## src/rtl/pkg_delay_arbiter.sv

```systemverilog
// Two-requester packet arbiter feeding a PkgDelay stage. Grants whole packets round-robin
// and applies delay configuration only between packets.
module pkg_delay_arbiter #(
  parameter int          DATA_W        = 512,
  parameter int          KEEP_W        = 64,
  parameter logic [31:0] DEFAULT_DELAY = 32'd0
) (
  input  logic              clock,
  input  logic              reset,
  input  logic              io_in0_valid,
  output logic              io_in0_ready,
  input  logic [DATA_W-1:0] io_in0_bits_data,
  input  logic [KEEP_W-1:0] io_in0_bits_keep,
  input  logic              io_in0_bits_last,
  input  logic              io_in1_valid,
  output logic              io_in1_ready,
  input  logic [DATA_W-1:0] io_in1_bits_data,
  input  logic [KEEP_W-1:0] io_in1_bits_keep,
  input  logic              io_in1_bits_last,
  output logic              io_out_valid,
  input  logic              io_out_ready,
  output logic [DATA_W-1:0] io_out_bits_data,
  output logic [KEEP_W-1:0] io_out_bits_keep,
  output logic              io_out_bits_last,
  input  logic              io_cfg_valid,
  input  logic [31:0]       io_cfg_delay,
  output logic [31:0]       io_delay_cycle,
  output logic              io_busy,
  output logic [1:0]        io_grant,
  output logic [31:0]       io_pkt_cnt0,
  output logic [31:0]       io_pkt_cnt1
);

  typedef enum logic [1:0] {IDLE, GRANT0, GRANT1} state_t;

  state_t      state;
  logic        last_gnt;   // 1: in1 was granted last, so in0 wins the next tie
  logic [31:0] pend_delay;
  logic        pend_vld;
  logic        done0, done1;

  assign done0 = (state == GRANT0) && io_in0_valid && io_out_ready && io_in0_bits_last;
  assign done1 = (state == GRANT1) && io_in1_valid && io_out_ready && io_in1_bits_last;

  always_comb begin
    io_out_valid     = 1'b0;
    io_out_bits_data = '0;
    io_out_bits_keep = '0;
    io_out_bits_last = 1'b0;
    io_in0_ready     = 1'b0;
    io_in1_ready     = 1'b0;
    io_grant         = 2'b00;
    io_busy          = 1'b0;
    case (state)
      GRANT0: begin
        io_out_valid     = io_in0_valid;
        io_out_bits_data = io_in0_bits_data;
        io_out_bits_keep = io_in0_bits_keep;
        io_out_bits_last = io_in0_bits_last;
        io_in0_ready     = io_out_ready;
        io_grant         = 2'b01;
        io_busy          = 1'b1;
      end
      GRANT1: begin
        io_out_valid     = io_in1_valid;
        io_out_bits_data = io_in1_bits_data;
        io_out_bits_keep = io_in1_bits_keep;
        io_out_bits_last = io_in1_bits_last;
        io_in1_ready     = io_out_ready;
        io_grant         = 2'b10;
        io_busy          = 1'b1;
      end
      default: ;
    endcase
  end

  always_ff @(posedge clock or negedge reset) begin
    if (!reset) begin
      state    <= IDLE;
      last_gnt <= 1'b1;
    end else begin
      case (state)
        IDLE: begin
          if (io_in0_valid && (!io_in1_valid || last_gnt)) state <= GRANT0;
          else if (io_in1_valid)                           state <= GRANT1;
        end
        GRANT0: if (done0) begin
          state    <= IDLE;
          last_gnt <= 1'b0;
        end
        GRANT1: if (done1) begin
          state    <= IDLE;
          last_gnt <= 1'b1;
        end
        default: state <= IDLE;
      endcase
    end
  end

  // A write in the same cycle as an apply stays pending, so it lands one IDLE edge later.
  always_ff @(posedge clock or negedge reset) begin
    if (!reset) begin
      io_delay_cycle <= DEFAULT_DELAY;
      pend_delay     <= '0;
      pend_vld       <= 1'b0;
    end else begin
      if ((state == IDLE) && pend_vld) io_delay_cycle <= pend_delay;
      if (io_cfg_valid) begin
        pend_delay <= io_cfg_delay;
        pend_vld   <= 1'b1;
      end else if (state == IDLE) begin
        pend_vld   <= 1'b0;
      end
    end
  end

  always_ff @(posedge clock or negedge reset) begin
    if (!reset) begin
      io_pkt_cnt0 <= '0;
      io_pkt_cnt1 <= '0;
    end else begin
      if (done0) io_pkt_cnt0 <= io_pkt_cnt0 + 32'd1;
      if (done1) io_pkt_cnt1 <= io_pkt_cnt1 + 32'd1;
    end
  end

endmodule
```

## config.mk

```make
export PLATFORM = asap7
export DESIGN_NAME = pkg_delay_arbiter
export DESIGN_NICKNAME = d
export VERILOG_FILES = /design/src/rtl/pkg_delay_arbiter.sv
export SDC_FILE = /design/constraint.sdc
export NUM_CORES = 1
export LEC_CHECK = 0
export ABC_CLOCK_PERIOD_IN_PS = 240
export BUFFER_PORTS_ARGS = -buffer_cell BUFx2_ASAP7_75t_R
export CORE_AREA = 1 1 62.4 62.6
export CORNER = BC
export DETAILED_ROUTE_END_ITERATION = 6
export DIE_AREA = 0 0 63.4 63.6
export GPL_TIMING_DRIVEN = 1
export SLEW_MARGIN = 20
export SYNTH_ARGS = -nofsm -noshare
export SYNTH_HDL_FRONTEND = slang
export SYNTH_SLANG_ARGS = --single-unit
```

## constraint.sdc

```tcl
# times in ps, capacitances in fF
create_clock -name clock -period 240 [get_ports clock]
set_clock_uncertainty 20 [all_clocks]
set_input_delay 36 -clock clock [delete_from_list [all_inputs] [get_ports clock]]
set_output_delay 36 -clock clock [all_outputs]
set_load 0.5 [all_outputs]
```

==> results.md, run 1 <==
- The run finished, with violations left.
- The checks that failed: negative hold slack, negative setup slack.
- For the pin with the worst max-slew slack, the measured transition is around 150 ps.
- For this run, the post-layout net count is approximately 4,700.
- The buffering stage count on the worst path with inverters included is 5.
- On the final layout, the worst hold slack is -1.268 ps.
- The number of global-route vias before repair is 24,990.
- The fraction of registers with async set/reset is 1.000.
- The wire length of the first global-routing pass is about 43,000 um.
- The routed layout has 29,530 vias.
- The highest achievable clock rate is 3.025 GHz.
- The effective utilization at floorplan is 0.04668.
- The cell sitting at the root of the clock tree is a BUFx16f_ASAP7_75t_R.
- The final wirelength is 38,500 um.
- Clock latency on the worst-skew pair, taken at its later pin, is between 60 and 70 ps.
- The first detailed-routing pass ran for 4 iterations.
- Synthesis handed over a netlist of 1,280 instances.
- The area growth from synthesis to layout is 113.7%.
- Across all setup checks in the final design, the least slack found is -90.55 ps.
- In this design, the critical path's most frequently occurring cell is BUFx6f_ASAP7_75t_R.
- The worst supply voltage drop on vdd is between 5 and 6 mV.
- Power spread over the standard cell area amounts to ~29,000 nW/um^2.
- The number of cells on the worst reg-to-reg path is 9.
- The worst hold path passes through 3 cells.
- The share of the cycle needed by the critical path after routing is 1.377.
- The tightest min-delay check is of the input pin to flop type.
- The HPWL after detailed placement is ~36,000 um.
- In this run the critical register-to-register path is captured at io_pkt_cnt0[29].
- The number of CTS-inserted buffers is 25.
- The repair_antennas step left the layout with diodes totalling 0.
- The total of warnings raised by yosys is 1.
- The global-route usage over all layers is 0.1089.
- The count of final max-slew check failures is 0.
- The worst setup path is launched from a flop.
- After synthesis the netlist holds a flip-flop and latch count of 132.
- The worst endpoint required time is ~180 ps.
- Setup violations remaining at the end of the flow were counted as about 630.
- The fraction of the yosys area taken by sequential cells is 0.2851.
- The worst setup path is captured at an output port.
- Headroom to the max-slew limit came out at 0.5390.
- After floorplanning, the core was divided into around 230 placement rows.
- Dividing the detail-routed wire length by the instance count gives between 9 and 10 um.
- The region available for standard cell placement spans approximately 3800 um^2.
- The endpoint with the worst hold slack is state[0].
- Setup repair after global routing could not meet its margin everywhere.
- The number of placed instances, taps included, is 3,937.
- The largest single stage delay on the critical path is about 50 ps.
- The die width is 63.40 um.
- The finished cells cover 375.1 um^2.
- The critical path is of the flop to output port type.
- The unique cell type count in the Yosys netlist is 27.
- In the layout the commonest cells are 1,935 x BUFx2_ASAP7_75t_R, 500 x AO22x1_ASAP7_75t_R, 149 x BUFx3_ASAP7_75t_R.
- Dividing the synthesized area by the synthesized cell count gives about 0.14 um^2.
- The detailed-route DRC error count is 0.
- The synthesized netlist occupies a cell area of about 180 um^2.
- The peak fanout along the critical path is 42.
- The clock net sink count is ~130.
- The H-tree was split into 4 levels.
- The startpoint identified for the worst hold timing path is io_in0_bits_last.
- The via density per instance is 7.092.
- The cell leakage power is around 0.20 uW.
- The final total power is approximately 11,000 uW.
- The critical path goes through AND2x6 -> BUFx6f -> BUFx12f -> BUFx3 -> BUFx6f -> AO22x1 -> BUFx2.
- The kind of cell with the highest combined delay along the critical path is buffers and inverters.
- The number of endpoints with negative hold slack in the final report is 1.
- The utilization after layout is 0.09978.
- The cell area after placement is 339.9 um^2.
- At the worst endpoint, the arrival time is roughly 270 ps.
- Routability-driven placement finished with a final weighted congestion of 0.8822.
- The quantity of I/O buffers inserted on ports is ~1,900.
- Max-cap violations in this run came to 0.
- The overall overflow remaining after global route is 0.
- The most frequent standard cell in the layout excluding fill and tap cells is BUFx2_ASAP7_75t_R.
- Among all flip-flop cells after synthesis, the most frequent one is DFFASRHQNx1_ASAP7_75t_R.
- From bottom edge to top edge, the die measures between 60 and 70 um.
- The number of top-level pins is around 1,900.
- The die covers 4032 um^2.
- The number of buffers on the longest clock path is 3.
- After clock tree synthesis, the clock-pin slew on the worst setup and hold paths is around 7 ps.
- In this run, the number of DRC markers left after iteration 0 of detailed routing was a little under 600.
- In the final layout, the share of cells above drive strength 1 is 0.6915.
- The highest-delay cell along the critical path is DFFASRHQNx1_ASAP7_75t_R.
- The clock tree from TritonCTS is done.
- The clock period minus worst slack is about 330 ps.
- The maximum number of pins on one net before global-route repair is 94.
- For this run, the number of standard cells in the final layout without fillers is approximately 4,200.
- The startpoint of the lowest-slack register-to-register path is state[1].
- The setup check on the worst reg-to-reg path leaves a slack of -40 ps.
- The remaining antenna violation count after routing is 0.
sequential cells by signal, summed over array words and instances, names as in the netlist:
register,count
io_pkt_cnt1,32
io_pkt_cnt0,32
io_delay_cycle,32
last_gnt,1
state,2
pend_vld,1
pend_delay,32
cells in the mapped netlist, types with 3 or more instances:
| cell | number | share of area |
|---|---|---|
| OR2x2_ASAP7_75t_R | 7 | 0.0035 |
| NAND2x1_ASAP7_75t_R | 34 | 0.017 |
| OR3x4_ASAP7_75t_R | 3 | 0.0022 |
| XNOR2x2_ASAP7_75t_R | 52 | 0.048 |
| AO21x1_ASAP7_75t_R | 37 | 0.018 |
| OAI21x1_ASAP7_75t_R | 3 | 0.0020 |
| AND2x2_ASAP7_75t_R | 5 | 0.0025 |
| BUFx2_ASAP7_75t_R | 147 | 0.061 |
| INVx1_ASAP7_75t_R | 102 | 0.025 |
| OR5x1_ASAP7_75t_R | 18 | 0.012 |
| OR4x1_ASAP7_75t_R | 27 | 0.016 |
| DFFASRHQNx1_ASAP7_75t_R | 132 | 0.29 |
| NOR2x1_ASAP7_75t_R | 44 | 0.022 |
| AO22x1_ASAP7_75t_R | 578 | 0.43 |
| XNOR2x1_ASAP7_75t_R | 6 | 0.0060 |
| OR4x2_ASAP7_75t_R | 4 | 0.0027 |
| OA21x2_ASAP7_75t_R | 35 | 0.020 |
| OR3x1_ASAP7_75t_R | 32 | 0.016 |
| AND3x1_ASAP7_75t_R | 5 | 0.0025 |
logic make-up (layout without fill, tap and decap cells):
group,Yosys count,after routing,share of synthesized area
compound gates,656,656,0.4752
buf+inv,251,2321,0.08814
flops,132,132,0.2851
xor+xnor,58,58,0.05350
other cells,1,132,0.0002492
simple gates,182,182,0.09777
worst register-to-register path, delay by kind of cell (launching register included):
kind | cells | stage delay, ps
xor+xnor | 1 | 21
flops | 1 | 48
buf+inv | 5 | 73
simple gates | 3 | 105
report_power, final:
| part | internal (uW) | total [uW] | switching, uW |
|---|---|---|---|
| clock | 1190 | 1630 | 442 |
| combinational | 4350 | 8030 | 3680 |
| sequential | 946 | 1040 | 95.1 |
| total | 6490 | 10700 | 4220 |
area by class of cell:
class	instances	area (um^2)
timing repair buffer	2186	173.6
clock buffer	32	9.973
tie	132	5.774
inverter	102	4.476
tap	683	19.92
sequential	132	50.04
clock inverter	1	0.07290
fill	14330	3385
multi-input combinational	896	111.3
per-stage QoR:
stage               worst slack [ps]  TNS [ps]
detailed placement            -41.91    -14828
CTS                           -84.82    -44341
floorplan                     -16.50    -116.7
finish                        -90.55    -45155
global placement              -39.89    -14063
global route                  -105.3    -55944
layer usage:
| metal | track usage | wire length (um) |
|---|---|---|
| M7 | 0.003484 | 180 |
| M3 | 0.1532 | 12610 |
| M2 | 0.1346 | 8378 |
| M5 | 0.09535 | 5802 |
| M6 | 0.02256 | 852 |
| M4 | 0.1617 | 10680 |
how the worst max path moves through the flow:
| stage | to | slack, ps | from | cells after the start |
|---|---|---|---|---|
| final | io_out_bits_data[210] | -91 | state[1] | 7 |
| after global routing | io_out_bits_data[409] | -105 | state[1] | 8 |
| after CTS | io_out_bits_data[106] | -85 | state[1] | 8 |
| after detailed placement | io_out_bits_data[445] | -42 | state[1] | 6 |
| after global placement | io_out_bits_data[19] | -40 | state[1] | 6 |
| after floorplan | io_pkt_cnt1[21] | -16 | io_pkt_cnt1[0] | 7 |
repair_timing:
action                     CTS  global route
setup buffers               14            16
gates resized for setup    183            91
setup endpoints to repair  621           628
hold buffers               137             0
pin swaps                    3             5
hold endpoints to repair   122             0
gates cloned                18             9
(Power assumes the default switching activity.)
==> run 2: changes to the inputs <==
--- a/config.mk
+++ b/config.mk
@@ -5,7 +5,7 @@
 export SDC_FILE = /design/constraint.sdc
 export NUM_CORES = 1
 export LEC_CHECK = 0
-export ABC_CLOCK_PERIOD_IN_PS = 240
+export ABC_CLOCK_PERIOD_IN_PS = 415
 export BUFFER_PORTS_ARGS = -buffer_cell BUFx2_ASAP7_75t_R
 export CORE_AREA = 1 1 62.4 62.6
 export CORNER = BC
==> constraint.sdc (replaced) <==
# times in ps, capacitances in fF
create_clock -name clock -period 415 [get_ports clock]
set_clock_uncertainty 20 [all_clocks]
set_input_delay 62.25 -clock clock [delete_from_list [all_inputs] [get_ports clock]]
set_output_delay 62.25 -clock clock [all_outputs]
set_load 0.5 [all_outputs]
==> results.md, run 2 (synthesis results as in run 1) <==
- The number of global-route vias before repair is between 20,000 and 25,000.
- The clock net sink count is ~130.
- The final net count is about 4,400.
- The count of final max-slew check failures was 0.
- The share of post-route cells with drive strength above 1 is 0.6444.
- The number of max-capacitance violations reported is 0.
- Along the worst path, the maximum fanout reaches 50.
- The worst endpoint data arrival time is around 330 ps.
- The number of endpoints with negative hold slack in the final report is 0.
- In this run the clock root is driven by a BUFx16f_ASAP7_75t_R.
- Setup violations remaining at the end of the flow were counted as 0.
- The utilization after layout is 0.09135.
- The floorplan step defined a die boundary enclosing roughly 4000 um^2.
- After floorplanning, the core was sized to cover around 3800 um^2.
- STA puts the critical path data required time at about 330 ps.
- Leaving out fill and tap cells, the most frequent cells in the layout are 1,907 x BUFx2_ASAP7_75t_R, 578 x AO22x1_ASAP7_75t_R, 132 x DFFASRHQNx1_ASAP7_75t_R, 132 x TIEHIx1_ASAP7_75t_R, 102 x INVx1_ASAP7_75t_R.
- The H-tree depth is 4.
- The initial utilization of the core area, before any placement, comes to 0.04668.
- In the routed design, unresolved DRC markers number 0.
- The instance count after placement with tap cells included is around 3,900.
- The clock latency on the worst-skew pair is 56 ps.
- The critical path is of the flop to output port type.
- The share of the cycle needed by the critical path after routing is 0.9826.
- The actual slew at the worst max-slew pin is a little under 200 ps.
- Power spread over the standard cell area amounts to 15,880 nW/um^2.
- STA classifies the critical path startpoint as a flop.
- Counting the fill cells in the layout gives roughly 14,000.
- TritonCTS built the clock tree.
- The HPWL after detailed placement is between 30,000 and 40,000 um.
- The final wirelength is approximately 36,000 um.
- The quantity of I/O buffers inserted on ports is 1,870.
- Summed over all cells, the static leakage comes to roughly 0.17 uW.
- The global-route usage over all layers is 0.1010.
- The congestion estimate from routability-driven global placement came to just over 0.8.
- Entering global routing, the biggest net connects 78 pins.
- The longest clock path from root to sink contains 2 buffers.
- Row generation in the floorplan step produced between 200 and 250 rows.
- The run finished with clean final reports.
- The cell area after placement is between 300 and 400 um^2.
- The final cell count without fillers is about 4,000.
- The library cell used most frequently in the layout, excluding fill and tap cells, is BUFx2_ASAP7_75t_R.
- Setup repair after global routing could not meet its margin everywhere.
- The die outline height is 63.60 um.
- The worst setup timing slack at the placement stage is about 80 ps.
- Relative to the synthesized area, the layout overhead comes to 95.68%.
- Detailed routing inserted a total of around 27,000 vias.
- The worst-case IR drop observed on VDD is just under 4 mV.
- Timing would allow up to ~2.5 GHz.
- The minimum setup slack in the final design is 7.232 ps.
- The die is 63.40 um wide.
- Headroom to the max-slew limit came out at 0.3931.
- The tightest min-delay check is of the input pin to flop type.
- The via density per instance is between 6 and 7.
- The number of top-level pins is roughly 1,900.
- The worst setup path is captured at an output port.
- Once detail routing completed, the nets flagged for antenna violations numbered 0.
- The number of inserted diodes is 0.
- The number of CTS-inserted buffers is 17.
- Summing all non-filler instances in the final layout gives an area of ~340 um^2.
- The number of detailed-route iterations in the first pass is 4.
- After detailed routing, the average wire length per cell comes to approximately 9.1 um.
- The clock period minus worst slack is 407.8 ps.
- After clock tree synthesis, the clock-pin slew on the worst setup and hold paths is 12 ps.
- The overall overflow remaining after global route is 0.
- The number of DRC markers after the initial detailed-route iteration is about 620.
- The wire length of the first global-routing pass is ~40,000 um.
[run 2: critical path, cell delays in order, from the launching register on]
cell                     delay (ps)
DFFASRHQNx1_ASAP7_75t_R          62
INVx1_ASAP7_75t_R                21
AND2x6_ASAP7_75t_R               32
BUFx6f_ASAP7_75t_R               47
AO22x1_ASAP7_75t_R               28
BUFx2_ASAP7_75t_R                14
[run 2: path summary, 6_finish.rpt]
path | from | endpoint | slack, ps | depth (start not counted)
worst max-delay path | state[0] | io_out_bits_data[57] | 7 | 5
worst min-delay path | io_cfg_delay[31] | pend_delay[31] | 7 | 2
worst max register to register | io_pkt_cnt1[0] | io_pkt_cnt1[25] | 119 | 5
worst min register to register | last_gnt | last_gnt | 20 | 1
max in group asynchronous | reset | io_pkt_cnt1[2] | 264 | 3
min in group asynchronous | reset | io_pkt_cnt0[9] | 16 | 2
[run 2: timing repair]
action / CTS / global route
endpoints found under the setup margin: 0 / 194
endpoints found under the hold margin: 32 / 0
setup buffers: 0 / 2
hold buffers: 38 / 0
gates resized for setup: 0 / 1
[run 2: per-layer routing]
layer	vias to the layer above	GRT usage	wire [um]
M7	-	0	0
M6	10	0.01860	695
M5	78	0.06488	4000
M4	1288	0.1663	10710
M3	3563	0.1539	12610
M2	13470	0.1202	7632
M1	8753	-	-
[run 2: layout make-up]
type	count	area [um^2]	share of cell area
tap	683	19.92	0.05799
timing repair buffer	1948	143.4	0.4175
inverter	102	4.461	0.01299
sequential	132	50.04	0.1457
tie	132	5.774	0.01681
multi-input combinational	896	110.2	0.3209
clock inverter	11	1.473	0.004288
clock buffer	21	8.194	0.02386
[run 2: per-stage QoR]
step / setup TNS (ps) / hold WS, ps / power [uW]
4_1_cts: 0 / 0.04801 / 5480
3_5_place_dp: 0 / 19.16 / 4573
5_1_grt: -424.6 / 3.610 / 5681
2_1_floorplan: 0 / 16.46 / 2267
3_3_place_gp: 0 / 18.36 / 4577
6_report: 0 / 6.955 / 5453
[run 2: power by group]
part / internal (uW) / total, uW / leakage, uW / switching [uW]
logic: 1920 / 3960 / 0.144 / 2050
registers: 546 / 612 / 0.0151 / 66.4
clock network: 619 / 878 / 0.00928 / 258
total: 3080 / 5450 / 0.169 / 2370
==> run 3: changes to the inputs <==
--- a/config.mk
+++ b/config.mk
@@ -5,12 +5,12 @@
 export SDC_FILE = /design/constraint.sdc
 export NUM_CORES = 1
 export LEC_CHECK = 0
-export ABC_CLOCK_PERIOD_IN_PS = 415
+export ABC_CLOCK_PERIOD_IN_PS = 381
 export BUFFER_PORTS_ARGS = -buffer_cell BUFx2_ASAP7_75t_R
-export CORE_AREA = 1 1 62.4 62.6
+export CORE_AREA = 1 1 63.2 63.4
 export CORNER = BC
 export DETAILED_ROUTE_END_ITERATION = 6
-export DIE_AREA = 0 0 63.4 63.6
+export DIE_AREA = 0 0 64.2 64.4
 export GPL_TIMING_DRIVEN = 1
 export SLEW_MARGIN = 20
 export SYNTH_ARGS = -nofsm -noshare
==> constraint.sdc (replaced) <==
# times in ps, capacitances in fF
create_clock -name clock -period 381 [get_ports clock]
set_clock_uncertainty 20 [all_clocks]
set_input_delay 57.15 -clock clock [delete_from_list [all_inputs] [get_ports clock]]
set_output_delay 57.15 -clock clock [all_outputs]
set_load 0.5 [all_outputs]
==> results.md, run 3 (synthesis results as in run 1) <==
- The run finished, with violations left.
- The checks that failed: negative setup slack.
- For this block, the initial DRC count from the detailed router was around 500.
- The full die area is about 4100 um^2.
- In the global route stage, overall resource usage came out at 0.09940.
- The type of the worst setup path is flop to output port.
- The placeable core region is 3860 um^2.
- Global routing finished with a remaining overflow of 0.
- After filler insertion, the fill cell instance count of the layout stands at ~15,000.
- The number of cell rows is 230.
- Clock latency on the worst-skew pair, taken at its later pin, is slightly below 60 ps.
- For this configuration, the core starts out at a cell density of 0.04547.
- The worst pin sits at a relative slew slack of 0.5543.
- After detailed routing, the wire length on M2 is a little under 9000 um.
- Traced cell by cell, the critical path runs through BUFx3 -> AND2x6 -> BUFx12f -> BUFx10 -> AO22x1 -> BUFx2.
- For this design, the slowest cell found on the critical path is DFFASRHQNx1_ASAP7_75t_R.
- Buffers inserted during clock tree synthesis total 17.
- Once layout is done, the placed cells without fillers occupy between 300 and 400 um^2.
- The critical path contains buffers and inverters numbering 4 combined.
- The count of final max-slew check failures came to 0.
- At the pin with the least slew margin, the transition time is approximately 140 ps.
- The cell area after placement is approximately 330 um^2.
- The number of inserted diodes is 0.
- The first global-routing pass estimated slightly above 40,000 um of wire.
- For this run, the detailed router's first-pass iteration total came to 4.
- Summed over all nets, wire length on M3 after detailed routing comes to between 10,000 and 15,000 um.
- Setup repair after global routing could not meet its margin everywhere.
- The library cell used most frequently in the layout, excluding fill and tap cells, is BUFx2_ASAP7_75t_R.
- Measured along the y axis, the die boundary spans 64.40 um.
- Power spread over the standard cell area amounts to ~18,000 nW/um^2.
- For this block, the via count after detailed routing is about 28,000.
- TritonCTS built the clock tree.
- The cell leakage power is ~0.18 uW.
- The clock period minus worst slack is 381.6 ps.
- The clock input transition at the sequential cells of the worst setup and hold paths is about 11 ps.
- During I/O placement, the number of pins put on the boundary was around 1,900.
- The quantity of I/O buffers inserted on ports is about 1,900.
- The share of post-route cells with drive strength above 1 is 0.6623.
- The tool flagged a number of max-cap violations equal to 0.
- For this run, the slowest stage of the critical path takes approximately 43 ps.
- The remaining antenna violation count after routing is 0.
- For the worst setup path, the data required time is just over 300 ps.
- Prior to clock tree synthesis, the placed netlist has a worst setup slack of between 40 and 50 ps.
- The final net count is 4,481.
- For this run, design rule violations remaining after detail routing come to 0.
- The number of global-route vias before repair is roughly 24,000.
- The final wirelength is between 30,000 and 40,000 um.
- The final count of negative-setup-slack endpoints is 5.
- The kind of start point of the critical path is a flop.
- The endpoint class of the critical path is an output port.
- Entering global routing, the biggest net connects 96 pins.
- The library cells used most frequently in the layout, excluding fill and tap cells, are 1,935 x BUFx2_ASAP7_75t_R, 542 x AO22x1_ASAP7_75t_R, 132 x DFFASRHQNx1_ASAP7_75t_R, 132 x TIEHIx1_ASAP7_75t_R, 100 x INVx1_ASAP7_75t_R.
- The wire-length estimate of the detail-placed layout is 34,360 um.
- The peak fanout along the critical path is 95.
- The final weighted congestion of routability-driven global placement is 0.8193.
- Once routing completed, OpenROAD measured the worst setup slack at -0.5510 ps.
- The area growth from synthesis to final layout is 100.4%.
- The floorplan step set the die width to approximately 64 um.
- The tightest min-delay check is of the input pin to flop type.
- The total length of routed M4 wires is a little over 10,000 um.
- The number of buffers on the longest clock path is 2.
- Dividing the final minimum period by the clock period gives 1.001.
- Static timing analysis puts the maximum clock frequency at roughly 2.6 GHz.
- The cell sitting at the root of the clock tree is a BUFx16f_ASAP7_75t_R.
- After detailed routing, the average wire length per cell comes to ~9 um.
- The cell family with the largest share of critical-path delay is buffers and inverters.
- The uppermost metal layer occupied by signal nets is M7.
- After detailed routing, the number of vias per cell comes to about 7.1.
- IR analysis of the VDD net gives a maximum drop of 5.005 mV.
- The worst endpoint data arrival time is 304 ps.
- The number of endpoints with negative hold slack in the final report is 0.
- The clock net sink count is between 100 and 150.
- The H-tree depth is 4.
run 3: path summary, 6_finish.rpt:
check / startpoint / slack [ps] / end / cells past startpoint
max: state[1] / -0.6 / io_out_bits_data[461] / 6
min: io_cfg_delay[27] / 9 / pend_delay[27] / 3
max reg2reg: io_pkt_cnt1[0] / 87 / io_pkt_cnt1[31] / 5
min reg2reg: last_gnt / 18 / last_gnt / 1
max in group asynchronous: reset / 240 / io_pkt_cnt0[4] / 3
min in group asynchronous: reset / 9 / pend_delay[29] / 2
run 3: area by class of cell:
type	instances	area, um^2	share of cell area
clock inverter	12	2.362	0.006714
multi-input combinational	897	110.9	0.3151
tie	132	5.774	0.01641
inverter	102	4.505	0.01281
sequential	132	50.04	0.1422
timing repair buffer	2007	150.2	0.4269
clock buffer	20	7.902	0.02246
tap	692	20.18	0.05736
run 3: repair_timing:
action                                  CTS  global route
hold endpoints to repair                 61             0
pin swaps                                 0            33
setup buffers                             3            10
gates resized for setup                   5            75
gates cloned                              0            15
endpoints found under the setup margin  310           252
hold buffers                             66             0
run 3: layer usage:
metal,vias to the layer above,GRT usage
M7,-,0.00001333
M6,26,0.01478
M5,134,0.06132
M4,1423,0.1468
M3,3812,0.1528
M2,13960,0.1363
M1,8876,-
run 3: power by group:
group	internal, uW	switching, uW	leakage [uW]
Clock	658	301	0.00922
Combinational	2260	2310	0.151
Sequential	594	68.5	0.0151
run 3: metrics by stage:
stage                     std cells     util  total power, uW  TNS, ps  hold slack (ps)
after global placement         3868  0.08593             5013        0            17.97
after global routing           3994  0.09115             6465   -15.98            4.753
after floorplan                1411        -             2470        0            11.36
final                          3994  0.09115             6189   -1.444            8.725
after CTS                      3969  0.08994             6015        0          0.06403
after detailed placement       3868  0.08593             5005        0            18.17
run 3: tightest hold or removal path: cells and delay by family:
family | cells | cell delay [ps]
buffers and inverters | 2 | 22
AO/OA/AOI/OAI | 1 | 13
